File: src/rtl/posit_cmd_sched.sv
// posit_cmd_sched: MMIO command FIFO feeding a posit functional unit.
// Commands are queued, issued in order while the outstanding-write budget
// allows, and retired by wr_done. A drain request stops intake and waits
// until both the queue and the outstanding writes reach zero.
module posit_cmd_sched #(
  parameter int DATA_W       = 64,
  parameter int DEPTH        = 8,
  parameter int MAX_INFLIGHT = 16
) (
  input  logic                     clock,
  input  logic                     reset,
  input  logic                     cmd_valid,
  input  logic [DATA_W-1:0]        cmd_data,
  output logic                     fu_req_valid,
  input  logic                     fu_req_ready,
  output logic [DATA_W-1:0]        fu_req_data,
  input  logic                     wr_done,
  input  logic                     drain_req,
  output logic                     drain_done,
  output logic [$clog2(DEPTH):0]   occupancy,
  output logic [7:0]               inflight,
  output logic [15:0]              drop_count,
  output logic                     underflow_err,
  output logic                     idle
);

  localparam int PTR_W = $clog2(DEPTH);
  localparam int OCC_W = PTR_W + 1;

  localparam logic [1:0] ST_IDLE  = 2'd0;
  localparam logic [1:0] ST_BUSY  = 2'd1;
  localparam logic [1:0] ST_DRAIN = 2'd2;

  localparam logic [OCC_W-1:0] OCC_ZERO = {OCC_W{1'b0}};
  localparam logic [OCC_W-1:0] OCC_ONE  = {{(OCC_W-1){1'b0}}, 1'b1};
  localparam logic [OCC_W-1:0] OCC_FULL = OCC_W'(DEPTH);
  localparam logic [PTR_W-1:0] PTR_ZERO = {PTR_W{1'b0}};
  localparam logic [PTR_W-1:0] PTR_ONE  = {{(PTR_W-1){1'b0}}, 1'b1};
  localparam logic [7:0]       INF_MAX  = 8'(MAX_INFLIGHT);

  logic [DATA_W-1:0] mem_r [DEPTH];
  logic [PTR_W-1:0]  wr_ptr_r;
  logic [PTR_W-1:0]  rd_ptr_r;
  logic [OCC_W-1:0]  occ_r;
  logic [OCC_W-1:0]  occ_nxt_s;
  logic [7:0]        inflight_r;
  logic [7:0]        inflight_nxt_s;
  logic [15:0]       drop_r;
  logic              underflow_r;
  logic              drain_done_r;
  logic [1:0]        state_r;
  logic [1:0]        state_nxt_s;

  logic full_s;
  logic fu_valid_s;
  logic drain_accept_s;
  logic push_s;
  logic drop_s;
  logic issue_s;
  logic underflow_set_s;
  logic drain_done_nxt_s;

  // Issue qualification uses only registered state, so cmd_valid never reaches fu_req_valid.
  always_comb begin
    full_s     = (occ_r == OCC_FULL);
    fu_valid_s = (occ_r != OCC_ZERO) && (inflight_r < INF_MAX);
  end

  // Per-cycle events; an accepted drain request wins over a simultaneous push.
  always_comb begin
    drain_accept_s = drain_req && (state_r != ST_DRAIN);
    push_s         = cmd_valid && !full_s && (state_r != ST_DRAIN) && !drain_accept_s;
    drop_s         = cmd_valid && !push_s;
    issue_s        = fu_valid_s && fu_req_ready;
  end

  // Next FIFO occupancy; push and pop together leave it unchanged.
  always_comb begin
    occ_nxt_s = occ_r;
    if (push_s && !issue_s) begin
      occ_nxt_s = occ_r + OCC_ONE;
    end else if (issue_s && !push_s) begin
      occ_nxt_s = occ_r - OCC_ONE;
    end else begin
      occ_nxt_s = occ_r;
    end
  end

  // Next outstanding-write count; a retire with nothing outstanding flags underflow.
  always_comb begin
    inflight_nxt_s  = inflight_r;
    underflow_set_s = 1'b0;
    if (issue_s && wr_done) begin
      inflight_nxt_s = inflight_r;
    end else if (issue_s) begin
      inflight_nxt_s = inflight_r + 8'd1;
    end else if (wr_done) begin
      if (inflight_r != 8'd0) begin
        inflight_nxt_s = inflight_r - 8'd1;
      end else begin
        inflight_nxt_s  = 8'd0;
        underflow_set_s = 1'b1;
      end
    end else begin
      inflight_nxt_s = inflight_r;
    end
  end

  // Scheduler FSM; drain completion looks at the post-update counts.
  always_comb begin
    state_nxt_s      = state_r;
    drain_done_nxt_s = 1'b0;
    case (state_r)
      ST_IDLE: begin
        if (drain_accept_s) begin
          state_nxt_s = ST_DRAIN;
        end else if (push_s) begin
          state_nxt_s = ST_BUSY;
        end else begin
          state_nxt_s = ST_IDLE;
        end
      end
      ST_BUSY: begin
        if (drain_accept_s) begin
          state_nxt_s = ST_DRAIN;
        end else if ((occ_r == OCC_ZERO) && (inflight_r == 8'd0) && !push_s) begin
          state_nxt_s = ST_IDLE;
        end else begin
          state_nxt_s = ST_BUSY;
        end
      end
      ST_DRAIN: begin
        if ((occ_nxt_s == OCC_ZERO) && (inflight_nxt_s == 8'd0)) begin
          state_nxt_s      = ST_IDLE;
          drain_done_nxt_s = 1'b1;
        end else begin
          state_nxt_s = ST_DRAIN;
        end
      end
      default: begin
        state_nxt_s = ST_IDLE;
      end
    endcase
  end

  // Command storage; contents are meaningless once the pointers are reset.
  always_ff @(posedge clock) begin
    if (push_s) begin
      mem_r[wr_ptr_r] <= cmd_data;
    end
  end

  // Control state, pointers (wrapping naturally at DEPTH) and status counters.
  always_ff @(posedge clock) begin
    if (reset) begin
      wr_ptr_r     <= PTR_ZERO;
      rd_ptr_r     <= PTR_ZERO;
      occ_r        <= OCC_ZERO;
      inflight_r   <= 8'd0;
      drop_r       <= 16'd0;
      underflow_r  <= 1'b0;
      drain_done_r <= 1'b0;
      state_r      <= ST_IDLE;
    end else begin
      if (push_s) begin
        wr_ptr_r <= wr_ptr_r + PTR_ONE;
      end
      if (issue_s) begin
        rd_ptr_r <= rd_ptr_r + PTR_ONE;
      end
      if (drop_s && (drop_r != 16'hFFFF)) begin
        drop_r <= drop_r + 16'd1;
      end
      if (underflow_set_s) begin
        underflow_r <= 1'b1;
      end
      occ_r        <= occ_nxt_s;
      inflight_r   <= inflight_nxt_s;
      drain_done_r <= drain_done_nxt_s;
      state_r      <= state_nxt_s;
    end
  end

  assign fu_req_valid  = fu_valid_s;
  assign fu_req_data   = mem_r[rd_ptr_r];
  assign drain_done    = drain_done_r;
  assign occupancy     = occ_r;
  assign inflight      = inflight_r;
  assign drop_count    = drop_r;
  assign underflow_err = underflow_r;
  assign idle          = (state_r == ST_IDLE);

endmodule

File: config.mk
export PLATFORM = asap7
export DESIGN_NAME = posit_cmd_sched
export DESIGN_NICKNAME = d
export VERILOG_FILES = /design/src/rtl/posit_cmd_sched.sv
export SDC_FILE = /design/constraint.sdc
export NUM_CORES = 1
export LEC_CHECK = 0
export BUFFER_PORTS_ARGS = -buffer_cell BUFx2_ASAP7_75t_R
export CAP_MARGIN = 5
export CELL_PAD_IN_SITES_DETAIL_PLACEMENT = 1
export CELL_PAD_IN_SITES_GLOBAL_PLACEMENT = 1
export CORE_UTILIZATION = 50
export CORNER = WC
export CTS_BUF_LIST = BUFx8_ASAP7_75t_R BUFx16f_ASAP7_75t_R
export DETAILED_ROUTE_END_ITERATION = 6
export HOLD_SLACK_MARGIN = 5.0
export PLACE_DENSITY = 0.95
export REMOVE_ABC_BUFFERS = 1
export SLEW_MARGIN = 20
export SYNTH_ARGS = -nofsm -noshare
export SYNTH_HDL_FRONTEND = slang
export SYNTH_SLANG_ARGS = --single-unit
File: constraint.sdc
# times in ps, capacitances in fF
create_clock -name clock -period 1230 [get_ports clock]
set_clock_uncertainty 5 [all_clocks]
set_input_delay 246 -clock clock [delete_from_list [all_inputs] [get_ports clock]]
set_output_delay 246 -clock clock [all_outputs]
set_load 1 [all_outputs]
==> impl_results.md, run 1 <==
* Status: completed
* Die W at 29.1 µm
* Nets at 3012
* Routed vias/inst at 7.69
* # diodes at 0
* Hold Vio Cnt, Final at 0
* Worst-margin pin slew at between 200 and 300 ps
* Fin crit period at 1066 ps
* WL per Instance at 2.45 µm
* Gr ovfl total at 0
* Cell count after placement at 3147
* Core Box Area at 722 µm²
* First-pass GRT wire length at 12.4 mm
* CTS clk-pin slew, worst paths at roughly 25 ps
* RSZ-0062 raised after global routing: false
* Synthesized instance count at 2916
* Unique cell type count in the Yosys netlist at 32
* Fraction of layout cells with a size suffix above 1 at roughly 22%
* P per Cell Area at 3850 nW/µm²
* Reg area at between 150 and 200 µm²
* Multi-input logic area at 178 µm²
* CP Cell Sequence: BUFx5 > BUFx5 > OA211x2 > OR3x1 > OA21x2 > BUFx2
* Buf+Inv Stages, Crit Path at 3
* Synthesis-stage register bit count at 553
* Setup crit start kind: flop
* # resized after CTS at 0
* Vias after detailed routing at 24700
* Worst EP required at 979 ps
* Worst skew pair latency at 152 ps
* Ports at approximately 170
* Fin crit share at 86.6%
* Clk sink count at about 550
* Worst EP arrival at 815 ps
* Max incr delay on CP at 182 ps
* Post-CTS setup buffers at 0
* Final setup TNS at 0 ps
* Fin cells at 3215
* Max clock buf depth at 3
* CTS Buf Count at 31
* Layout area overhead at 6.91%
* Placer Congestion at between 0.5 and 0.6
* Post-route DRC at 0
* FILL cells at ~4800
* CP max-delay cell: DFFHQNx3
* Row cnt at 99
* VDD IR max at 0.00207 V
* Root buffer cell: BUFx8
* Largest net degree at the start of global routing at 98
* Top cell by count, worst path: BUFx5
* Detailed Place HPWL at ~4.9 mm
* Relative slew slack at 13.0%
* H-tree depth at 1
* Vias in the first global route at about 25000
* Cts hold-fix bufs at 0
* Max-cap viol count at 0
* YS warnings at 1
* DR WL M4 at a little under 700 µm
* CTS tree: done
* Pins Over Slew Limit at 0
* M2 wire length at 2.94 mm
* 1st-iter DRT viols at between 500 and 600
* Synthesized area at 366 µm²
* Seq/Total Area, Yosys at 44.1%
* Tot GR Track Use at 11.0%
* Antenna viol nets, final at 0
* WS Path Type: flop to output port
* M3 WL at roughly 4.1 mm
* Hold/Removal Path Class: flop to flop
* DRT Pass-1 Iters at 4
* Die area at approximately 840 µm²
* Critical Path End Type: output port
* Die H at 29.1 µm
* Leakage power at ~5000 nW
* Initial core utilization at ~51%
* Avg Inst Size Synth at 0.125 µm²
* Fmax at between 900 and 1000 MHz
* WL final at 7.89 mm
* I/O Buffers at 165
* CP max FO at 70
* Setup violators final at 0
* Family with the most delay on the worst path: buffers and inverters
==> registers in the layout, summed over array words and instances, names as in the netlist, named ones only <==
register / cells
mem_r: 512
drop_count: 16
inflight: 8
occupancy: 4
rd_ptr_r: 3
wr_ptr_r: 3
state_r: 2
drain_done: 1
underflow_err: 1
==> report_power, final <==
group          switching [mW]  internal (mW)
Clock                   0.150          0.168
Combinational           0.225          0.326
Sequential             0.0690          0.563
Total                   0.444           1.06
==> synth_stat cells (all sizes together) <==
cell	count	area, µm²
AO21	583	51.0
DFFHQN	553	161
NOR2	528	46.2
INV	239	10.5
BUF	219	16.2
NAND2	208	18.2
OA211	200	23.3
OR3	81	7.09
OA21	74	7.55
OR2	73	6.39
OAI21	70	8.16
AND3	20	1.75
AND2	17	1.49
AND4	13	1.40
XNOR2	12	1.92
OR4	7	0.744
OR5	4	0.481
AND5	3	0.350
AOI221	2	0.408
NOR3	2	0.321
OA22	2	0.292
AO211	1	0.233
AO221	1	0.146
AO32	1	0.117
NAND3	1	0.160
OAI22	1	0.146
XOR2	1	0.160
==> area by class of cell <==
cell class,instances,area share (%)
tap,248,1.85
multi-input combinational,1905,45.5
clock inverter,17,0.518
timing repair buffer,212,5.12
sequential,553,41.2
inverter,239,2.70
clock buffer,41,3.06
==> routing by layer <==
layer | part of all wire [%] | vias up | GRT usage (%)
M1 | - | 9677 | -
M6 | 0.025 | 0 | 0
M4 | 8.7 | 152 | 2.40
M2 | 37 | 13800 | 24.7
M5 | 2.4 | 2 | 1.69
M7 | 0 | - | 0
M3 | 52 | 1072 | 24.5
==> worst register-to-register path, stage by stage (launching register included) <==
cell and delay (ps):
DFFHQNx1 121, NAND3x1 62, OR2x2 52, AND2x2 47
AND4x1 138, BUFx6f 128, NOR2x1 84, AO21x1 42
==> cells by family after synthesis <==
logic type,synth area share [%]
AND/OR/NAND/NOR,23.1
buffers and inverters,7.28
XOR/XNOR,0.570
AO/OA/AOI/OAI,25.0
flip-flops,44.1
==> layout by cell type, fill, tap and decap left out, types with 8 or more instances in the layout <==
cell and instances:
BUFx5 9, NAND2x1 208, AND4x1 8, AND3x1 20
OAI21x1 70, NOR2x1 528, BUFx2 171, DFFHQNx1 550
OA211x2 200, AO21x1 583, AND2x2 17, BUFx8 8
OR3x1 81, BUFx16f 40, OR2x2 73, XNOR2x2 12
INVx1 239, OA21x2 74, BUFx6f 12
==> metrics by stage <==
| stage | hold slack, ps | instance area (µm²) | setup WS [ps] | util [%] | power (mW) |
|---|---|---|---|---|---|
| 2_1_floorplan | 83.6 | 350 | -2087 | - | 1.19 |
| 6_report | 89.8 | 391 | 164 | 54.2 | 1.51 |
| 4_1_cts | 91.2 | 388 | 184 | 53.8 | 1.51 |
| 3_5_place_dp | 91.2 | 374 | 348 | 51.8 | 1.20 |
| 3_3_place_gp | 88.3 | 373 | 357 | 51.6 | 1.18 |
| 5_1_grt | 93.8 | 391 | 144 | 54.2 | 1.55 |
==> worst paths after layout <==
check,from,to,cells past startpoint,slack (ps)
setup / recovery,flop,fu_req_data[20],6,164
hold / removal,drop_count[15],drop_count[14],1,90
setup reg to reg,occupancy[1],mem_r[4][1],7,532
hold reg to reg,drop_count[15],drop_count[14],1,90
(Power assumes the default switching activity.)
==> inputs of run 2 (changes only) <==
REMOVE_ABC_BUFFERS = default   (was 1)
==> run 2 against run 1 <==
  * The flow now finishes with violations (max-slew violations)
  * Critical path depth up 1
  * Cell count is 0.37% lower
  * Die area unchanged
  * Final area fell by 0.90%
  * Largest cell class unchanged
  * Highest routed layer is now M5
  * Non-clock buffer count fell by 7
  * Register-to-register slack got worse by 9 ps
  * Via count increased by 0.92%
  * Sequential cell count is the same
  * Wire length up 1.3%
==> impl_results.md, run 2 (synthesized netlist as in run 1, its figures left out) <==
* Hold/Removal Path Class: flop to flop
* Total Power at 1.50 mW (-0.63%)
* Vias in the first global route at 24700 (-0.26%)
* Fin crit share at 83.1% (-3.5 points)
* Max clock buf depth at 3 (unchanged)
* RSZ-0062 raised after global routing: false
* Initial core utilization at 50.7% (unchanged)
* Core Box Area at 722 µm² (unchanged)
* Layout area overhead at 5.94%
* Nets at 3004 (-0.27%)
* Max incr delay on CP at 182 ps (about the same)
* Final setup TNS at 0 ps (unchanged)
* M2 wire length at 3.00 mm (+2.2%)
* # diodes at 0 (unchanged)
* Synthesized net count at 2986
* Buf+Inv Stages, Crit Path at 4 (+1)
* Gr ovfl total at 0 (unchanged)
* Violated checks: max-slew violations
* VDD IR max at 0.00204 V (-1.5%)
* 1st-iter DRT viols at 586 (+11%)
* Commonest non-fill, non-tap cell in the layout: AO21x1
* WL final at 8.00 mm (+1.3%)
* R2r setup slk at 523 ps (-9 ps)
* Setup violators final at 0 (unchanged)
* M3 WL at 4.01 mm (-1.6%)
* Die area at 844 µm² (unchanged)
* Top reg by flops: mem_r
* Ports at 166 (unchanged)
* Fin cells at 3203 (-0.37%)
* Fin crit period at 1022 ps (-43.3 ps)
* Status: finished with violations
* FILL cells at 4908 (+3.3%)
* CTS tree: done
* Root buffer cell: BUFx8
* Worst EP required at 979 ps (about the same)
* Tot GR Track Use at 11.2% (+0.16 points)
* Detailed Place HPWL at 4.89 mm (+0.13%)
* Setup crit start kind: flop
* DR WL M4 at 732 µm (+6.7%)
* First-pass GRT wire length at 12.5 mm (+1.1%)
* Clk sink count at 553 (unchanged)
* Most frequent cells in the layout: AO21x1, DFFHQNx1, NOR2x1
* Final design utilization at 53.7% (-0.49 points)
* CP max FO at 46 (-34%)
* Max FFs per register at 512 (unchanged)
* I/O Buffers at 165 (unchanged)
* Antenna viol nets, final at 0 (unchanged)
* CP max-delay cell: DFFHQNx3
* CP Cell Sequence: INVx4 > BUFx16f > BUFx6f > OA211x2 > OR3x1 > OA21x2 > BUFx2
* Worst EP arrival at 771 ps (-43 ps)
* DRT Pass-1 Iters at 4 (unchanged)
* Hold Vio Cnt, Final at 0 (unchanged)
* Post-route DRC at 0 (unchanged)
* Cell count after placement at 3142 (-0.16%)
* P per Cell Area at 3860 nW/µm² (+0.28%)
* Row cnt at 99 (unchanged)
* H-tree depth at 1 (unchanged)
* Die H at 29.1 µm (unchanged)
* Die W at 29.1 µm (unchanged)
* Worst-margin pin slew at 346 ps (+68.1 ps)
* Max-cap viol count at 0 (unchanged)
* CTS Buf Count at 30 (-3.2%)
* WS Path Type: flop to output port
* Leakage power at 4870 nW (-2.7%)
* # resized after CTS at 0 (unchanged)
* Family with the most delay on the worst path: buffers and inverters
* Critical Path End Type: output port
* Pins Over Slew Limit at 31 (+31)
* Placer Congestion at 0.550 (-0.22%)
* CTS clk-pin slew, worst paths at 24 ps (about the same)
* Relative slew slack at -8.24% (-21 points)
* Largest net degree at the start of global routing at 99 (+1.0%)
* Highest layer used for signal routing: M5
* Vias after detailed routing at 24900 (+0.92%)
* Fraction of layout cells with a size suffix above 1 at 21.9% (-0.35 points)
* Fmax at 978 MHz (+4.2%)
* Post-CTS setup buffers at 0 (unchanged)
* Routed vias/inst at 7.79 (+1.3%)
* Hold WS at 93.9 ps (+4.11 ps)
* Worst skew pair latency at 148 ps (-3 ps)
* Cts hold-fix bufs at 0 (unchanged)
* WL per Instance at 2.50 µm (+1.7%)
## run 2: worst reg2reg max path, stage by stage (launching register included)
cell and delay, ps:
DFFHQNx1 119, NAND3x1 60, OR2x2 52, NAND2x1 34, NOR2x1 40, AND3x1 114, BUFx5 132, NOR2x1 95
AO21x1 42
## run 2: metal layers
metal	vias up	global-route usage (%)
M2	14000	25.5
M6	0	0
M7	-	0
M1	9657	-
M5	0	2.28
M4	150	2.29
M3	1163	24.1
## run 2: cell type report
cell class	instances	area, µm²	share of cell area (%)
clock buffers	41	12.0	3.09
clock inverters	12	0.933	0.241
inverters	239	10.6	2.73
multi-input cells	1905	178	45.9
flip-flops and latches	553	161	41.6
well taps	248	7.23	1.87
repair buffers	205	17.6	4.54
## run 2: path summary, 6_finish.rpt
check / from / endpoint / cells after the start
hold / removal: rd_ptr_r[1] / flop / 2
hold reg to reg: rd_ptr_r[1] / flop / 2
setup / recovery: flop / fu_req_data[53] / 7
setup reg to reg: occupancy[1] / mem_r[1][31] / 8
## run 2: where the power goes
group / internal (mW) / total, mW / switching [mW]
registers: 0.563 / 0.635 / 0.0699
clock network: 0.164 / 0.308 / 0.143
logic: 0.324 / 0.553 / 0.226
total: 1.05 / 1.50 / 0.439
## run 2: stage by stage
stage / area (µm²) / setup WS (ps)
after global placement: 373 / 335
after CTS: 386 / 165
after global routing: 388 / 186
final: 388 / 208
after floorplan: 366 / 584
after detailed placement: 373 / 329
==> inputs of run 3 (changes only) <==
CORE_UTILIZATION = 49   (was 50)
PLACE_DENSITY = 0.93   (was 0.95)
clock period = 1010 ps   (was 1230 ps; I/O delays follow)
==> run 3 against run 2 <==
  * The flow now finishes without violations
  * Wire length is 0.61% lower
  * Core utilization is 1.0 points lower
  * Sequential cell count stayed put
  * Final area hardly changed
  * Clock power is 20% higher
  * Cell count is 0.59% higher
  * Power is 21% higher
  * First-iteration DRC count is 2.7% lower
  * Sequential share of layout area hardly changed
  * Setup slack worse by 160 ps
  * Critical path type unchanged
  * Largest power group unchanged
==> impl_results.md, run 3 (synthesized netlist as in run 1, its figures left out) <==
* Fraction of layout cells with a size suffix above 1 at 22.4% (+0.49 points)
* # diodes at 0 (unchanged)
* Leakage power at 4850 nW (-0.41%)
* Buf+Inv Stages, Crit Path at 3 (-1)
* CTS tree: done
* Final setup TNS at 0 ps (unchanged)
* Core Box Area at 736 µm² (+2.0%)
* Hold/Removal Path Class: flop to flop
* Setup violators final at 0 (unchanged)
* Global route hottest layer: M2
* Family with the most delay on the worst path: buffers and inverters
* Total Power at 1.81 mW (+21%)
* 1st-iter DRT viols at 570 (-2.7%)
* Max clock buf depth at 3 (unchanged)
* M4 Use GR at 1.92% (-0.37 points)
* Cts hold-fix bufs at 0 (unchanged)
* CTS Buf Count at 30 (unchanged)
* Comb power frac at 37.0% (about the same)
* Largest net degree at the start of global routing at 96 (-3.0%)
* Clk sink count at 553 (unchanged)
* DRT Pass-1 Iters at 4 (unchanged)
* Detailed Place HPWL at 5.06 mm (+3.6%)
* Vias in the first global route at 24300 (-1.6%)
* Status: completed
* Clock Power Share at 20.5% (about the same)
* Root buffer cell: BUFx8
* Switching Share at 29.7% (+0.33 points)
* RSZ-0062 raised after global routing: false
* Setup crit start kind: flop
* CP max FO at 72 (+57%)
* Die area at 860 µm² (+1.9%)
* Top reg by flops: mem_r
* Post-route DRC at 0 (unchanged)
* GR Util M3 at 24.0% (-0.087 points)
* Max-cap viol count at 0 (unchanged)
* First-pass GRT wire length at 12.5 mm (-0.27%)
* Sequential power share at 42.6% (+0.2 points)
* Hold Vio Cnt, Final at 0 (unchanged)
* M2 Use GR at 24.9% (-0.64 points)
* H-tree depth at 1 (unchanged)
* Initial core utilization at 49.7% (-1.0 points)
* Fin crit period at 958 ps
* Critical Path End Type: output port
* Sw Pwr at 538 µW (+22%)
* CP max-delay cell: DFFHQNx3
* Final setup slack of the worst path at 51.7 ps (-156 ps)
* R2r startpoint: occupancy[1]
* VDD IR max at 0.00263 V (+29%)
* Commonest non-fill, non-tap cell in the layout: AO21x1
* Most frequent cells in the layout: AO21x1, DFFHQNx1, NOR2x1
* CP Cell Sequence: BUFx6f > BUFx5 > NAND2x1 > OA211x2 > OR3x1 > OA21x2 > BUFx2
* Fin cells at 3222 (+0.59%)
* Hold depth at 1 (-1)
* Tot GR Track Use at 10.9% (-0.32 points)
* Fmax at 1040 MHz
* Cell count along the critical path at 7 (unchanged)
* WL final at 7.95 mm (-0.61%)
* Layout area overhead at 6.02% (about the same)
* Die W at 29.3 µm (+0.95%)
* Dpl ws at 224 ps (-105 ps)
* Antenna viol nets, final at 0 (unchanged)
* WL per Instance at 2.47 µm (-1.2%)
* FILL cells at 4951 (+0.88%)
* P per Cell Area at 4670 nW/µm² (+21%)
* Row cnt at 100 (+1.0%)
* Nets at 3017 (+0.43%)
* Fin crit share at 94.9%
* Placer Congestion at 0.547 (-0.51%)
* Max FFs per register at 512 (unchanged)
* Worst R2R Path Depth at 8 (unchanged)
* Synthesized net count at 2986 (unchanged)
* # resized after CTS at 0 (unchanged)
* Max incr delay on CP at 163 ps (-18 ps)
* Worst EP arrival at 751 ps (-20 ps)
* Cell count after placement at 3166 (+0.76%)
* CTS clk-pin slew, worst paths at 26 ps (about the same)
* I/O Buffers at 165 (unchanged)
* Worst EP required at 803 ps (-176 ps)
* WS Path Type: flop to output port
* Post-CTS setup buffers at 0 (unchanged)
* Routed vias/inst at 7.69 (-1.3%)
* Worst-margin pin slew at 266 ps (-79.9 ps)
* Ports at 166 (unchanged)
* Worst Hold Launch: drop_count[15]
* Pins Over Slew Limit at 0 (-100%)
* Die H at 29.3 µm (+0.95%)
* Vias after detailed routing at 24800 (-0.72%)
* Gr ovfl total at 0 (unchanged)
* P_int at 1.27 mW (+21%)
* Relative slew slack at 16.7% (+25 points)
* Worst skew pair latency at 150 ps (about the same)
## run 3: cell types whose count changed in the layout (fill, tap and decap cells not counted), moves of 3 or more
cell,previous run,this run
INVx6,0,3
BUFx6f,7,16
BUFx16f,37,32
BUFx8,8,5
INVx3,4,7
BUFx3,7,13
BUFx5,12,9
BUFx2,172,180
## run 3: worst paths after layout
| path | endpoint | slack [ps] |
|---|---|---|
| setup / recovery | fu_req_data[35] | 52 |
| hold / removal | drop_count[14] | 91 |
| setup reg to reg | mem_r[7][34] | 341 |
| hold reg to reg | drop_count[14] | 91 |
## run 3: worst reg2reg max path, delay by kind of cell (launching register included)
kind	cells	stage delay (ps)
and+or+nand+nor	6	388
DFF	1	119
buffers and inverters	1	98
AOI/OAI and AO/OA	1	40
## run 3: power groups by stage
stage	Combinational, mW	Clock (mW)	Sequential (mW)
CTS	0.673	0.373	0.771
global route	0.703	0.387	0.776
global placement	0.655	0	0.784
finish	0.669	0.370	0.770
detailed placement	0.667	0	0.788
floorplan	0.553	0	0.770
## run 3: final cells by class
type	instances	area (µm²)	area share, %
clock buffer	37	11.1	2.87
clock inverter	19	1.92	0.496
inverter	239	10.6	2.72
multi-input combinational	1905	178	45.9
sequential	553	161	41.6
tap	251	7.32	1.89
timing repair buffer	218	17.6	4.55
## run 3: routing by layer
metal  wire (µm)  up-vias
M7             0        -
M6             0        0
M5           181        0
M4           671      133
M3          4110     1136
M2          2990    13800
M1             -     9686
## run 3: stage by stage
stage	util (%)	instance area, µm²	hold WS, ps
2_1_floorplan	-	366	84.9
3_3_place_gp	50.9	375	88.0
3_5_place_dp	50.9	375	91.6
4_1_cts	52.7	388	86.9
5_1_grt	52.7	388	87.2
6_report	52.7	388	91.1
